## src/rtl/dvp_pixel_tx.sv

```systemverilog
// dvp_pixel_tx: OV7670-style DVP source (vsync/href/D), RGB444 stream in, two bytes per pixel.
// Ports: i_pclk, i_rst (async, active high), i_enable, i_pix_data/i_pix_valid/o_pix_ready stream,
//        o_vsync/o_href/o_D video bus, o_underrun and o_frame_done single-cycle pulses.
module dvp_pixel_tx #(
  parameter int H_ACTIVE    = 640,
  parameter int H_BLANK     = 144,
  parameter int V_ACTIVE    = 480,
  parameter int VSYNC_LINES = 3,
  parameter int V_BACK      = 17,
  parameter int V_FRONT     = 10
) (
  input  logic        i_pclk,
  input  logic        i_rst,
  input  logic        i_enable,
  input  logic [11:0] i_pix_data,
  input  logic        i_pix_valid,
  output logic        o_pix_ready,
  output logic        o_vsync,
  output logic        o_href,
  output logic [7:0]  o_D,
  output logic        o_underrun,
  output logic        o_frame_done
);

  localparam int LINE_LEN = 2 * H_ACTIVE + H_BLANK;
  localparam int HREF_LEN = 2 * H_ACTIVE;
  localparam int HW = (LINE_LEN > 1) ? $clog2(LINE_LEN) : 1;
  localparam int V_M1 = (VSYNC_LINES > V_BACK) ? VSYNC_LINES : V_BACK;
  localparam int V_M2 = (V_ACTIVE > V_FRONT) ? V_ACTIVE : V_FRONT;
  localparam int V_MAX = (V_M1 > V_M2) ? V_M1 : V_M2;
  localparam int VW = (V_MAX > 1) ? $clog2(V_MAX) : 1;
  localparam logic [HW-1:0] H_LAST = HW'(LINE_LEN - 1);
  localparam logic [HW:0] H_HREF = (HW + 1)'(HREF_LEN);

  typedef enum logic [2:0] {
    IDLE,
    VSYNC,
    VBACK,
    ACTIVE,
    VFRONT
  } state_t;

  state_t        state;
  state_t        nxt_state;
  logic [HW-1:0] h_cnt;
  logic [HW-1:0] nxt_h;
  logic [VW-1:0] v_cnt;
  logic [VW-1:0] nxt_v;
  logic [7:0]    pix_gb;
  logic          nxt_href;
  logic          nxt_first;
  logic          nxt_done;

  function automatic logic [VW-1:0] sec_last(input state_t s);
    logic [VW-1:0] r;
    r = '0;
    unique case (s)
      VSYNC:   r = VW'(VSYNC_LINES - 1);
      VBACK:   r = VW'(V_BACK - 1);
      ACTIVE:  r = VW'(V_ACTIVE - 1);
      VFRONT:  r = VW'(V_FRONT - 1);
      default: r = '0;
    endcase
    return r;
  endfunction

  // Next non-empty section after s; IDLE in means frame start,
  // IDLE out means the frame has ended.
  function automatic state_t next_sec(input state_t s);
    state_t r;
    r = IDLE;
    if (s == IDLE && VSYNC_LINES > 0)
      r = VSYNC;
    else if ((s == IDLE || s == VSYNC) && V_BACK > 0)
      r = VBACK;
    else if (s != ACTIVE && s != VFRONT && V_ACTIVE > 0)
      r = ACTIVE;
    else if (s != VFRONT && V_FRONT > 0)
      r = VFRONT;
    return r;
  endfunction

  // Position of the cycle launched by the next edge.
  always_comb begin
    nxt_state = state;
    nxt_h     = h_cnt;
    nxt_v     = v_cnt;
    if (state == IDLE) begin
      if (i_enable)
        nxt_state = next_sec(IDLE);
    end else if (h_cnt != H_LAST) begin
      nxt_h = h_cnt + 1'b1;
    end else begin
      nxt_h = '0;
      if (v_cnt != sec_last(state)) begin
        nxt_v = v_cnt + 1'b1;
      end else begin
        nxt_v     = '0;
        nxt_state = next_sec(state);
        if (nxt_state == IDLE && i_enable)
          nxt_state = next_sec(IDLE);
      end
    end
  end

  assign nxt_href  = (nxt_state == ACTIVE) &&
                     ({1'b0, nxt_h} < H_HREF);
  assign nxt_first = nxt_href && !nxt_h[0];
  assign nxt_done  = (nxt_state != IDLE) &&
                     (nxt_h == H_LAST) &&
                     (nxt_v == sec_last(nxt_state)) &&
                     (next_sec(nxt_state) == IDLE);

  assign o_pix_ready = nxt_first && !i_rst;

  always_ff @(posedge i_pclk or posedge i_rst) begin
    if (i_rst) begin
      state        <= IDLE;
      h_cnt        <= '0;
      v_cnt        <= '0;
      pix_gb       <= '0;
      o_vsync      <= 1'b0;
      o_href       <= 1'b0;
      o_D          <= 8'h00;
      o_underrun   <= 1'b0;
      o_frame_done <= 1'b0;
    end else begin
      state        <= nxt_state;
      h_cnt        <= nxt_h;
      v_cnt        <= nxt_v;
      o_vsync      <= (nxt_state == VSYNC);
      o_href       <= nxt_href;
      o_frame_done <= nxt_done;
      o_underrun   <= 1'b0;
      if (nxt_first) begin
        if (i_pix_valid) begin
          pix_gb <= i_pix_data[7:0];
          o_D    <= {4'h0, i_pix_data[11:8]};
        end else begin
          // Missing pixel goes out as black.
          pix_gb     <= 8'h00;
          o_D        <= 8'h00;
          o_underrun <= 1'b1;
        end
      end else if (nxt_href) begin
        o_D <= pix_gb;
      end else begin
        o_D <= 8'h00;
      end
    end
  end

endmodule

```

## config.mk

```make
export PLATFORM = ihp-sg13g2
export DESIGN_NAME = dvp_pixel_tx
export DESIGN_NICKNAME = d
export VERILOG_FILES = /design/src/rtl/dvp_pixel_tx.sv
export SDC_FILE = /design/constraint.sdc
export NUM_CORES = 1
export LEC_CHECK = 0
export BUFFER_PORTS_ARGS = -buffer_cell sg13g2_buf_1
export CORE_UTILIZATION = 64
export CTS_BUF_LIST = sg13g2_buf_8
export CTS_CLUSTER_DIAMETER = 30
export DETAILED_ROUTE_END_ITERATION = 8
export GPL_TIMING_DRIVEN = 1
export HOLD_SLACK_MARGIN = 0.08
export PLACE_DENSITY_LB_ADDON = 0.08
export SYNTH_ARGS = -nofsm -noshare
export SYNTH_HDL_FRONTEND = slang
export SYNTH_SLANG_ARGS = --single-unit
```

## constraint.sdc

```tcl
create_clock -name i_pclk -period 5.4 [get_ports i_pclk]
set_input_delay 0 -clock i_pclk [delete_from_list [all_inputs] [get_ports i_pclk]]
set_output_delay 0 -clock i_pclk [all_outputs]
set_load 0.03 [all_outputs]
```

## Word level (Yosys, flattened, before mapping)

Index checks and enable logic that the tools add are counted.

- Reduce and logical (&&, ||, !) cells: 18
- $lt $le $gt $ge: 1
- Add/sub/neg operators: 2
- Equality and inequality tests: 16
- Mux-type cells: 30

Operators by type and width:

| operator | count |
|---|---|
| $pmux 9 s4 | 2 |
| $mux 3 | 15 |
| $mux 9 | 5 |
| $mux 8 | 3 |
| $mux 11 | 2 |
| $eq 3x2->1 const B | 4 |
| $logic_not 3->1 | 4 |
| $add 11x1->11 const B | 1 |
| $eq 11x11->1 const B | 1 |
| $lt 11x11->1 const B | 1 |
| $ne 11x11->1 const B | 1 |
| $add 9x1->9 const B | 1 |
| $eq 9x9->1 | 1 |
| $logic_and 1x1->1 | 9 |
| $ne 9x9->1 | 1 |
| $eq 3x1->1 const B | 2 |
| $eq 3x3->1 const B | 2 |
| $ne 3x2->1 const B | 2 |
| $ne 3x3->1 const B | 2 |
| $mux 4 | 1 |
| $reduce_bool 3->1 | 1 |
| $logic_not 1->1 | 2 |
| $logic_or 1x1->1 | 2 |
| $mux 1 | 2 |

- Bits in registers: 43
- Logic and storage cells: 76
- Input port bits: 16
- Output and inout bits: 13

## Longest topological paths before layout

Gate-level depths: netlist (run 1).

- Depth after elaboration: 21
- Gate-level depth with buffers: 11
- Gate-level depth less buffers: 8

## Worst setup path before layout (run 1)

Ideal clock, no wire load.

- Path type: reg2reg
- Start point: register h_cnt[10]
- End point: register pix_gb[0]
- Setup slack: 3.609 ns
- Buffers on the path: 2
- Period minus slack after synthesis: 1.791 ns
- Data required time: 5.278 ns
- Stages on the path, launching flop included: 11
- Arrival: 1.669 ns
- Library setup time: 0.122 ns
- Path through: dfrbpq_1 > nor2b_2 > nand4_1 > nor4_2 > nand3b_1 > buf_4 > mux2_1 > or3_1 > buf_4 > nor2_2 > mux2_1

- Word-level cells in the longest chain between the ends: 6
- Elaborated cells between the ends (all ways): 11
- Classes of those cells: add/sub: 1; order compare: 1; eq/ne: 2; mux: 4; reduce/logical: 3

Ends and longest elaborated chain:

| element | RTL line | source |
|---|---|---|
| start, declared | 45 | `logic [HW-1:0] h_cnt;` |
| start signal, assigned | 129 | `h_cnt <= nxt_h;` |
| $add 11x1->11 / $ne 11x11->1 (equally long branches) | 92, 91 |  |
| $mux 11 / $mux 3 (equally long branches) | 91 | `end else if (h_cnt != H_LAST) begin` |
| $mux 11 / $mux 3 (equally long branches) | 88 | `if (state == IDLE) begin` |
| $lt 11x11->1 / $eq 3x2->1 (equally long branches) | 107, 106 |  |
| $logic_and 1x1->1 | 106 | `assign nxt_href = (nxt_state == ACTIVE) &&` |
| $logic_and 1x1->1 * | 108 | `assign nxt_first = nxt_href && !nxt_h[0];` |
| end signal, assigned | 137 | `pix_gb <= i_pix_data[7:0];` |
| end, declared | 49 | `logic [7:0] pix_gb;` |

Every way passes the cells marked *; elsewhere a longest branch is shown, timed or not.
A chain may end at the register's enable or synchronous reset.

## Worst setup path after layout (run 1)

- Start point: register h_cnt[6]
- End point: output port o_pix_ready

- Word-level cells in the longest chain between the ends: 7
- Elaborated cells between the ends (all ways): 12
- Classes of those cells: add/sub: 1; order compare: 1; eq/ne: 2; mux: 4; reduce/logical: 4

Ends and longest elaborated chain:

| element | RTL line | source |
|---|---|---|
| $add 11x1->11 / $ne 11x11->1 (equally long branches) | 92, 91 |  |
| $mux 11 / $mux 3 (equally long branches) | 91 |  |
| $mux 11 / $mux 3 (equally long branches) | 88 |  |
| $lt 11x11->1 / $eq 3x2->1 (equally long branches) | 107, 106 |  |
| $logic_and 1x1->1 | 106 |  |
| $logic_and 1x1->1 * | 108 |  |
| $logic_and 1x1->1 * | 114 | `assign o_pix_ready = nxt_first && !i_rst;` |
| end, declared | 17 | `output logic o_pix_ready,` |

Marked as above.

==> results.txt, run 1 <==
The run gives 10980 um as the global-route wire length before repair. The number of detailed-route iterations in the first pass is 4, and the fraction of layout cells with a size suffix above 1 is 4.422%. For this floorplan the total number of well-tap instances is 0. Die outline area: 0.01323 mm^2. The number of placed instances, taps included, is 274. The logs give 111.1 nW for the static power due to leakage and 2 for the number of buffers on the longest clock path.

The worst setup path is launched from a flop. The run finished with clean final reports. The fmax is 451.8 MHz. The tightest min-delay check is of the primary input to flop type. From left edge to right edge, the die measures 115.0 um.

The tools report the initial antenna violation count as 0. The number of global-route vias before repair was 1902. Power per standard cell area: 137.4 mW/mm^2. The library cells used most frequently in the layout, excluding fill and tap cells, are buf_1, dfrbpq_1, nor2_1, nand2_1, inv_1. The number of nets in the finished design was 307. The number of pins exceeding their max-slew limit in the final report was 0. The time the final worst path needs with I/O delays and setup works out to 2213 ps. The per-instance average area after synthesis works out to 17.14 um^2.

Clock tree synthesis inserted a total of 9 buffers. The run gives 0.004336 mm^2 as the placement-stage cell area. The number of violations reported at the end of detailed-routing iteration 0 came out at 67. TritonCTS built the clock tree. Summed over all nets, the switching power comes to 0.08477 mW. In the routed layout, each cell is associated on average with a via count of 6.041. The clock tree synthesis step divided the H-tree into 3 levels.

For this run, the number of standard cells in the final layout without fillers is 294. Of all nets on the critical path, the largest fanout is 8. Between clock sinks in the finished design, the worst skew comes to 2.376 ps.

The floorplan has 20 rows. Gates resized during post-CTS repair numbered 0. VDD sags by at most 1.106 mV. In the global route stage, overall resource usage came out at 7.401%.

Setup repair after global routing left no endpoint under its margin. Yosys warning count: 1. For the worst setup path, the data required time is 5400 ps.

After synthesis, the largest area contributor takes up 51.42% of total cell area. Net switching is 13.20% of the power. The cell area after synthesis was 0.004097 mm^2; the starting density of the core was 68.01%.

The run gives 2210 ps as the critical path data arrival time. The tool flagged a number of max-cap violations equal to 0. The post-synthesis register bit count came out at 43. The gate count after technology mapping is 239, and the clock insertion delay at the later pin of the skew report is 170 ps. For the remaining routing DRC violations, the log shows 0. OpenSTA, run right after detailed placement, puts the worst setup slack at 3339 ps.

Routability-driven placement finished with a final weighted congestion of 0.5185. Combinational logic is responsible for 2.0% of the overall power. By area the synthesized netlist is led by dfrbpq_1, mux2_1, xnor2_1. The final HPWL from detailed placement was 4769 um. During I/O placement, the number of pins put on the boundary was 29. The synthesis-to-finish area growth is 14.08%, and the hold violation count in the final report is 0. The final setup violation count was 0; the number of input and output port buffers inserted was 28. The net count of the mapped netlist was 255. The register clock-pin slew on the reported worst setup and hold paths is 30 ps. The internal power of the cells totals 0.5572 mW. Kind of critical path: flop to primary output.

In this run, distinct cell masters in the synthesized netlist total 30. The logs give 3187 ps for the post-route worst setup slack and 0 for the count of inserted antenna diode cells. The number of max-fanout violations in the final report was 0. Fill cells in the final layout number 253. The count of nets left with antenna violations once routing finished came out at 0. The maximum number of pins on one net before global-route repair is 9, and the area of the multi-input gates is 0.001849 mm^2. Sequential cells burn 66.3% of the power. Post-synthesis sequential area ratio: 51.42%. The area of all placed cells without fillers is 0.004674 mm^2. The commonest register cell after synthesis is dfrbpq_1. The portion of the clock cycle consumed by the worst path in the final layout is 40.99%. Leaving out fill and tap cells, the most frequent cell in the layout is buf_1. The pin slew with the least headroom to its limit is 408.1 ps. The share of total power in the clock network is 31.6%, and the height of the die is 115.0 um.

The region available for standard cell placement spans 0.006024 mm^2. Setup total negative slack on the finished layout was measured at 0 ps. The total area of sequential cells is 0.002107 mm^2.

The type of element capturing the critical path is a primary output. The number of hold-repair buffers added at the cts stage was 6; the per-cell routed wire length was 21.48 um. Across all layers, the routed design uses 1776 vias.

The worst pin sits at a relative slew slack of 83.72%. The logs give 0 for the total grt overflow and 6314 um for the wire length after detailed routing. The tree is rooted in a buf_8.

Biggest area consumer among synthesized cells: dfrbpq_1. Post-CTS timing repair inserted 0 buffers for setup. The tools report the clock sink total as 43.
==> per-stage QoR <==
step                      utilization [%]  power [mW]  hold slack, ps
after floorplan                         -      0.4353           81.47
final                               77.59      0.6421           88.29
after detailed placement            71.99      0.4400           185.2
after global routing                77.59      0.6589           89.76
after global placement              71.99      0.4399           183.9
after CTS                           77.59      0.6452           80.36
==> metal layers <==
layer   global-route usage, %  vias to the layer above  routed length [um]
Metal1                      -                      962                   -
Metal2                  18.91                      784                3382
Metal4                 0.4397                        0                 195
Metal5                      0                        -                   0
Metal3                  11.22                       30                2737
==> power by group through the flow <==
| stage | clock, mW | combinational (mW) | sequential, mW |
|---|---|---|---|
| finish | 0.203 | 0.0129 | 0.426 |
| floorplan | 0 | 0.00543 | 0.430 |
| detailed placement | 0 | 0.0104 | 0.430 |
| CTS | 0.206 | 0.0130 | 0.426 |
| global placement | 0 | 0.0102 | 0.430 |
| global route | 0.219 | 0.0146 | 0.426 |
==> cell type report <==
class                   count  area share, %
clock buffers               9          4.542
clock inverters             5         0.5823
inverters                  10          1.165
multi-input cells         176          39.56
flip-flops and latches     43          45.07
repair buffers             51          9.084
==> worst paths after layout <==
kind,to,slack (ps),cells after the start,startpoint
min,pix_gb[4],90,3,i_pix_data[4]
min in group asynchronous,h_cnt[6],110,2,i_rst
min reg2reg,o_D[5],270,1,pix_gb[5]
max in group asynchronous,v_cnt[1],4780,4,i_rst
max reg2reg,o_D[7],3280,9,h_cnt[6]
max,o_pix_ready,3190,9,h_cnt[6]
==> state kept, by name, indices dropped and copies added (netlist names) <==
signal and count:
h_cnt 11, v_cnt 9, o_D 8, pix_gb 8, state 3, o_frame_done 1, o_href 1, o_underrun 1
o_vsync 1
==> cell usage after synthesis (4+ instances only) <==
cell type,instances
dfrbpq_1,43
nor2_1,23
nand2_1,20
and2_1,14
o21ai_1,14
nand3_1,13
xnor2_1,12
inv_1,10
mux2_1,10
buf_1,8
xor2_1,8
a21oi_1,7
nor3_1,7
nand4_1,6
nor2b_1,6
or3_1,5
and4_1,4
nand3b_1,4
==> worst max-delay path, stage by stage (launching register included) <==
cell      delay [ps]
dfrbpq_1         210
nor2_1           100
nand4_1          330
nor4_2           260
nand3b_1         280
mux2_1           200
or3_1            190
buf_1            170
nor3_1           130
buf_1            180
==> logic make-up after synthesis <==
group / synth area share (%)
AND/OR/NAND/NOR: 27.15
flip-flops: 51.42
AO/OA/AOI/OAI: 6.463
XOR/XNOR: 7.086
buffers and inverters: 3.454
multiplexers: 4.429
No activity file was read; power rests on OpenSTA's default activity.
==> inputs of run 2 (changes only) <==
--- a/config.mk
+++ b/config.mk
@@ -5,8 +5,9 @@
 export SDC_FILE = /design/constraint.sdc
 export NUM_CORES = 1
 export LEC_CHECK = 0
+export ABC_AREA = 1
 export BUFFER_PORTS_ARGS = -buffer_cell sg13g2_buf_1
-export CORE_UTILIZATION = 64
+export CORE_UTILIZATION = 54
 export CTS_BUF_LIST = sg13g2_buf_8
 export CTS_CLUSTER_DIAMETER = 30
 export DETAILED_ROUTE_END_ITERATION = 8
==> constraint.sdc (replaced) <==
create_clock -name i_pclk -period 1.8 [get_ports i_pclk]
set_input_delay 0 -clock i_pclk [delete_from_list [all_inputs] [get_ports i_pclk]]
set_output_delay 0 -clock i_pclk [all_outputs]
set_load 0.03 [all_outputs]
==> run 2 against run 1 <==
- the run now ends with negative setup slack unresolved
- global-route usage is 0.35 points higher
- utilization is 7.6 points lower
- total power grew to 3.8 times the previous value
- first-iteration DRC count grew to 2.9 times the previous value
- clock-buffer cell count stayed put
- critical path depth is 9 higher
==> results.txt, run 2 <==
The run finished, with violations left. The final reports fail on negative setup slack. The cell repeated most along the worst path is nand3_1 (was buf_1).

Starting density of the core: 55.77% (was 68.01%). The wire length after detailed routing came out at 8406 um (was 6314 um). The post-synthesis sequential area ratio is 48.93% (was 51.42%), and the maximum vdd ir drop is 4.810 mV (was 1.106 mV). The kind of critical path was flop to flop (was flop to primary output). For the number of global-route vias before repair, the log shows 2294 (was 1902). The width of the die was 124.3 um (was 115.0 um); the hold violation count in the final report was 0 (unchanged). The area of the core is 0.007720 mm^2 (was 0.006024 mm^2), and the sum of Metal4 wire segment lengths after detailed routing is 546 um (was 195 um).

The number of cells traversed by the worst register-to-register path came out at 18 (was 9). Biggest area consumer among synthesized cells: dfrbpq_1 (unchanged). The final setup violation count is 10 (was 0), and the number of max-fanout violations in the final report is 0 (unchanged). The number of primary I/O pins came out at 29 (unchanged). Via density per instance: 5.606 (was 6.041). The register with the most flip-flops was h_cnt (unchanged). Registers with the most flip-flops: h_cnt: 11 flops, v_cnt: 9 flops (unchanged). The total stage count of the critical path is 18 (was 9), and the time the final worst path needs with I/O delays and setup is 1875 ps. The number of input and output port buffers inserted is 28 (unchanged), and the clock insertion delay at the later pin of the skew report is 170 ps (about the same).

The height of the die came out at 124.3 um (was 115.0 um). For the final clock skew, the log shows 6.241 ps (was 2.376 ps). The number of cells in the finished layout apart from fillers is 414 (was 294), and the number of violations reported at the end of detailed-routing iteration 0 is 191 (was 67). Type of element capturing the critical path: a flop (was a primary output).

The net count of the mapped netlist is 333 (was 255), and the portion of the clock cycle consumed by the worst path in the final layout is 104.1%. The most common cell after layout, fill and taps aside was nand2_1 (was buf_1). The total grt overflow came out at 0 (unchanged). The Yosys warning count is 1 (unchanged). The fraction of layout cells with a size suffix above 1 was 12.56% (was 4.422%). The pin slew with the least headroom to its limit works out to 251.6 ps (was 408.1 ps).

The post-synthesis register bit count works out to 43 (unchanged). The run gives 427 (was 307) as the number of nets in the finished design. The synthesis-to-finish area growth came out at 25.58% (was 14.08%). Chain of cells forming the critical path: buf_2 -> inv_1 -> nand3_1 -> nand2_1 -> nand3_1 -> nand2_2 -> nand3_1 -> a21oi_2 -> nand3_1 -> a21oi_2 -> nand2_2 -> inv_4 -> nand2_2 -> buf_8 -> buf_1 -> buf_8 -> nand2_1 -> nand2_1 (was nor2_1 -> nand4_1 -> nor4_2 -> nand3b_1 -> mux2_1 -> or3_1 -> buf_1 -> nor3_1 -> buf_1). The per-instance average area after synthesis works out to 13.58 um^2 (was 17.14 um^2). The post-route worst setup slack is -74.62 ps (was 3187 ps). Dominant cells by area after synthesis: dfrbpq_1, nand2_1, nand3_1 (was dfrbpq_1, mux2_1, xnor2_1). The final standard cell utilization of the core is 70.04% (was 77.59%), and the critical path data arrival time is 1930 ps (was 2210 ps). The flip-flop count of the largest register, all copies and words added works out to 11 (unchanged).

The logs give 0 (unchanged) for the count of inserted antenna diode cells and -84.33 ps (was 3339 ps) for the pre-CTS setup slack. Setup repair after global routing could not meet its margin everywhere. The run gives 2321 (was 1776) as the via count of the routed design. Total power draw: 2.418 mW (was 0.6421 mW). The logs give 43 (unchanged) for the clock sink total and 25 (was 30) for the number of unique standard cell types used by synthesis. The power per standard cell area was 447.2 mW/mm^2 (was 137.4 mW/mm^2). The number of placed instances, taps included is 373 (was 274), and the register clock-pin slew on the reported worst setup and hold paths is 30 ps (about the same).

Number of pins exceeding their max-slew limit in the final report: 0 (unchanged). The area of all placed cells without fillers is 0.005407 mm^2 (was 0.004674 mm^2), and the level count of the clock H-tree is 3 (unchanged). Startpoint kind of the worst setup timing path: a flop (unchanged). Number of buffers inserted during clock tree synthesis: 9 (unchanged). The tools report the clock tree root driver cell as buf_8 (unchanged).

TritonCTS built the clock tree. The initial antenna violation count was 0 (unchanged); the hold path depth was 5 (was 3). The wire length on Metal2 is 4633 um (was 3382 um). The maximum number of pins on one net before global-route repair came out at 9 (unchanged). The commonest register cell after synthesis was dfrbpq_1 (unchanged). Most frequent cells in the layout: nand2_1, buf_1, inv_1, dfrbpq_1, nand3_1 (was buf_1, dfrbpq_1, nor2_1, nand2_1, inv_1).

The delay contributed by the slowest stage of the critical path was 210 ps (was 330 ps); the max-capacitance violation count was 0 (unchanged). The global router's overall resource usage was 7.749% (was 7.401%); the static power due to leakage was 175.2 nW (was 111.1 nW). The gate count after technology mapping was 317 (was 239); the die outline area was 0.01545 mm^2 (was 0.01323 mm^2). For the fmax, the log shows 533.4 MHz. The maximum fanout count along the critical path works out to 5 (was 8).

Class of the worst hold path: primary input to flop (unchanged). The run gives 23 (was 20) as the cell row count. The routed length on Metal3 came out at 3226 um (was 2737 um). The final HPWL from detailed placement was 5884 um (was 4769 um). Per-cell routed wire length: 20.30 um (was 21.48 um). For the placement-stage cell area, the log shows 0.004712 mm^2 (was 0.004336 mm^2). The worst relative slew slack is 89.97% (was 83.72%), and the cell area after synthesis is 0.004306 mm^2 (was 0.004097 mm^2). The share of the synthesized area in the top cell type is 48.93% (was 51.42%). The tools report the residual antenna-violating net count after detailed routing as 0 (unchanged). The number of detailed-route iterations in the first pass came out at 4 (unchanged).

The most common cell in the synthesized netlist was nand2_1 (was dfrbpq_1). The final estimated routing congestion in global placement was 0.4767 (was 0.5185); the number of buffers on the longest clock path was 2 (unchanged). The tools report the tap cell instance count as 0 (unchanged).

Required time of the critical path: 1860 ps (was 5400 ps). The tools report the remaining routing DRC violations as 0 (unchanged). The run gives 13480 um (was 10980 um) as the global-route wire length before repair. The cell family contributing the most delay on the critical path was simple AND/OR/NAND/NOR gates (unchanged). Total buffers and inverters traversed by the critical path: 6 (was 2).

Top post-synthesis cells by count: nand2_1, inv_1, dfrbpq_1 (was dfrbpq_1, nor2_1, nand2_1). Library cell contributing the largest single delay on the critical path: dfrbpq_2 (was nand4_1).
run 2: cell types whose count changed after synthesis, moves of 12 or more:
cell	delta
inv_1	+34
nand2_1	+68
nor2_1	+17
and2_1	-12
o21ai_1	-12
nand3_1	+25
run 2: power breakdown:
part / switching (mW) / internal, mW / total (mW)
Combinational: 0.211 / 0.120 / 0.331
Sequential: 0.0495 / 1.41 / 1.46
Clock: 0.247 / 0.375 / 0.623
run 2: worst min-delay path, stage by stage:
cell and delay (ps):
buf_1 50, inv_1 40, nor2_1 50, a21oi_1 60, nand2_2 60
run 2: final timing paths:
path / from / to / slack, ps
max: state[0] / pix_gb[3] / -70
min: i_enable / state[0] / 140
max reg2reg: state[0] / pix_gb[3] / -70
min reg2reg: pix_gb[6] / o_D[6] / 280
max in group asynchronous: i_rst / h_cnt[6] / 1140
min in group asynchronous: i_rst / pix_gb[7] / 170
run 2: what timing repair did:
action                                 in CTS  in global routing
resized for setup                          12                 17
setup endpoints to repair                  10                 20
hold buffers                               13                  0
setup buffers                              12                 10
pin swaps                                   4                  8
endpoints found under the hold margin      13                  0
run 2: kinds of logic (layout without fill, tap and decap cells):
group	after synthesis	count (layout)	synth area share (%)
flip-flops	43	43	48.93
AND/OR/NAND/NOR	207	207	39.74
AO/OA/AOI/OAI	14	14	3.203
XOR/XNOR	3	3	1.011
buffers and inverters	50	147	7.122
run 2: stage by stage:
step | setup TNS [ps] | hold WS (ps)
after global placement | -190.8 | 183.6
after floorplan | 0 | 79.93
after CTS | 0 | 147.9
final | -272.2 | 137.5
after detailed placement | -215.4 | 190.0
after global routing | -4170 | 160.0
run 2: final cells by class:
type	instances	area, um^2
sequential	43	2114
multi-input combinational	224	1961
fill	381	2313
clock inverter	5	27.22
clock buffer	9	212.3
timing repair buffer	86	820.1
inverter	47	272.2
run 2: per-layer routing:
layer   GRT usage (%)  part of all wire, %
Metal2          21.68                   55
Metal3          10.75                   38
Metal4              0                  6.5
Metal5              0                    0
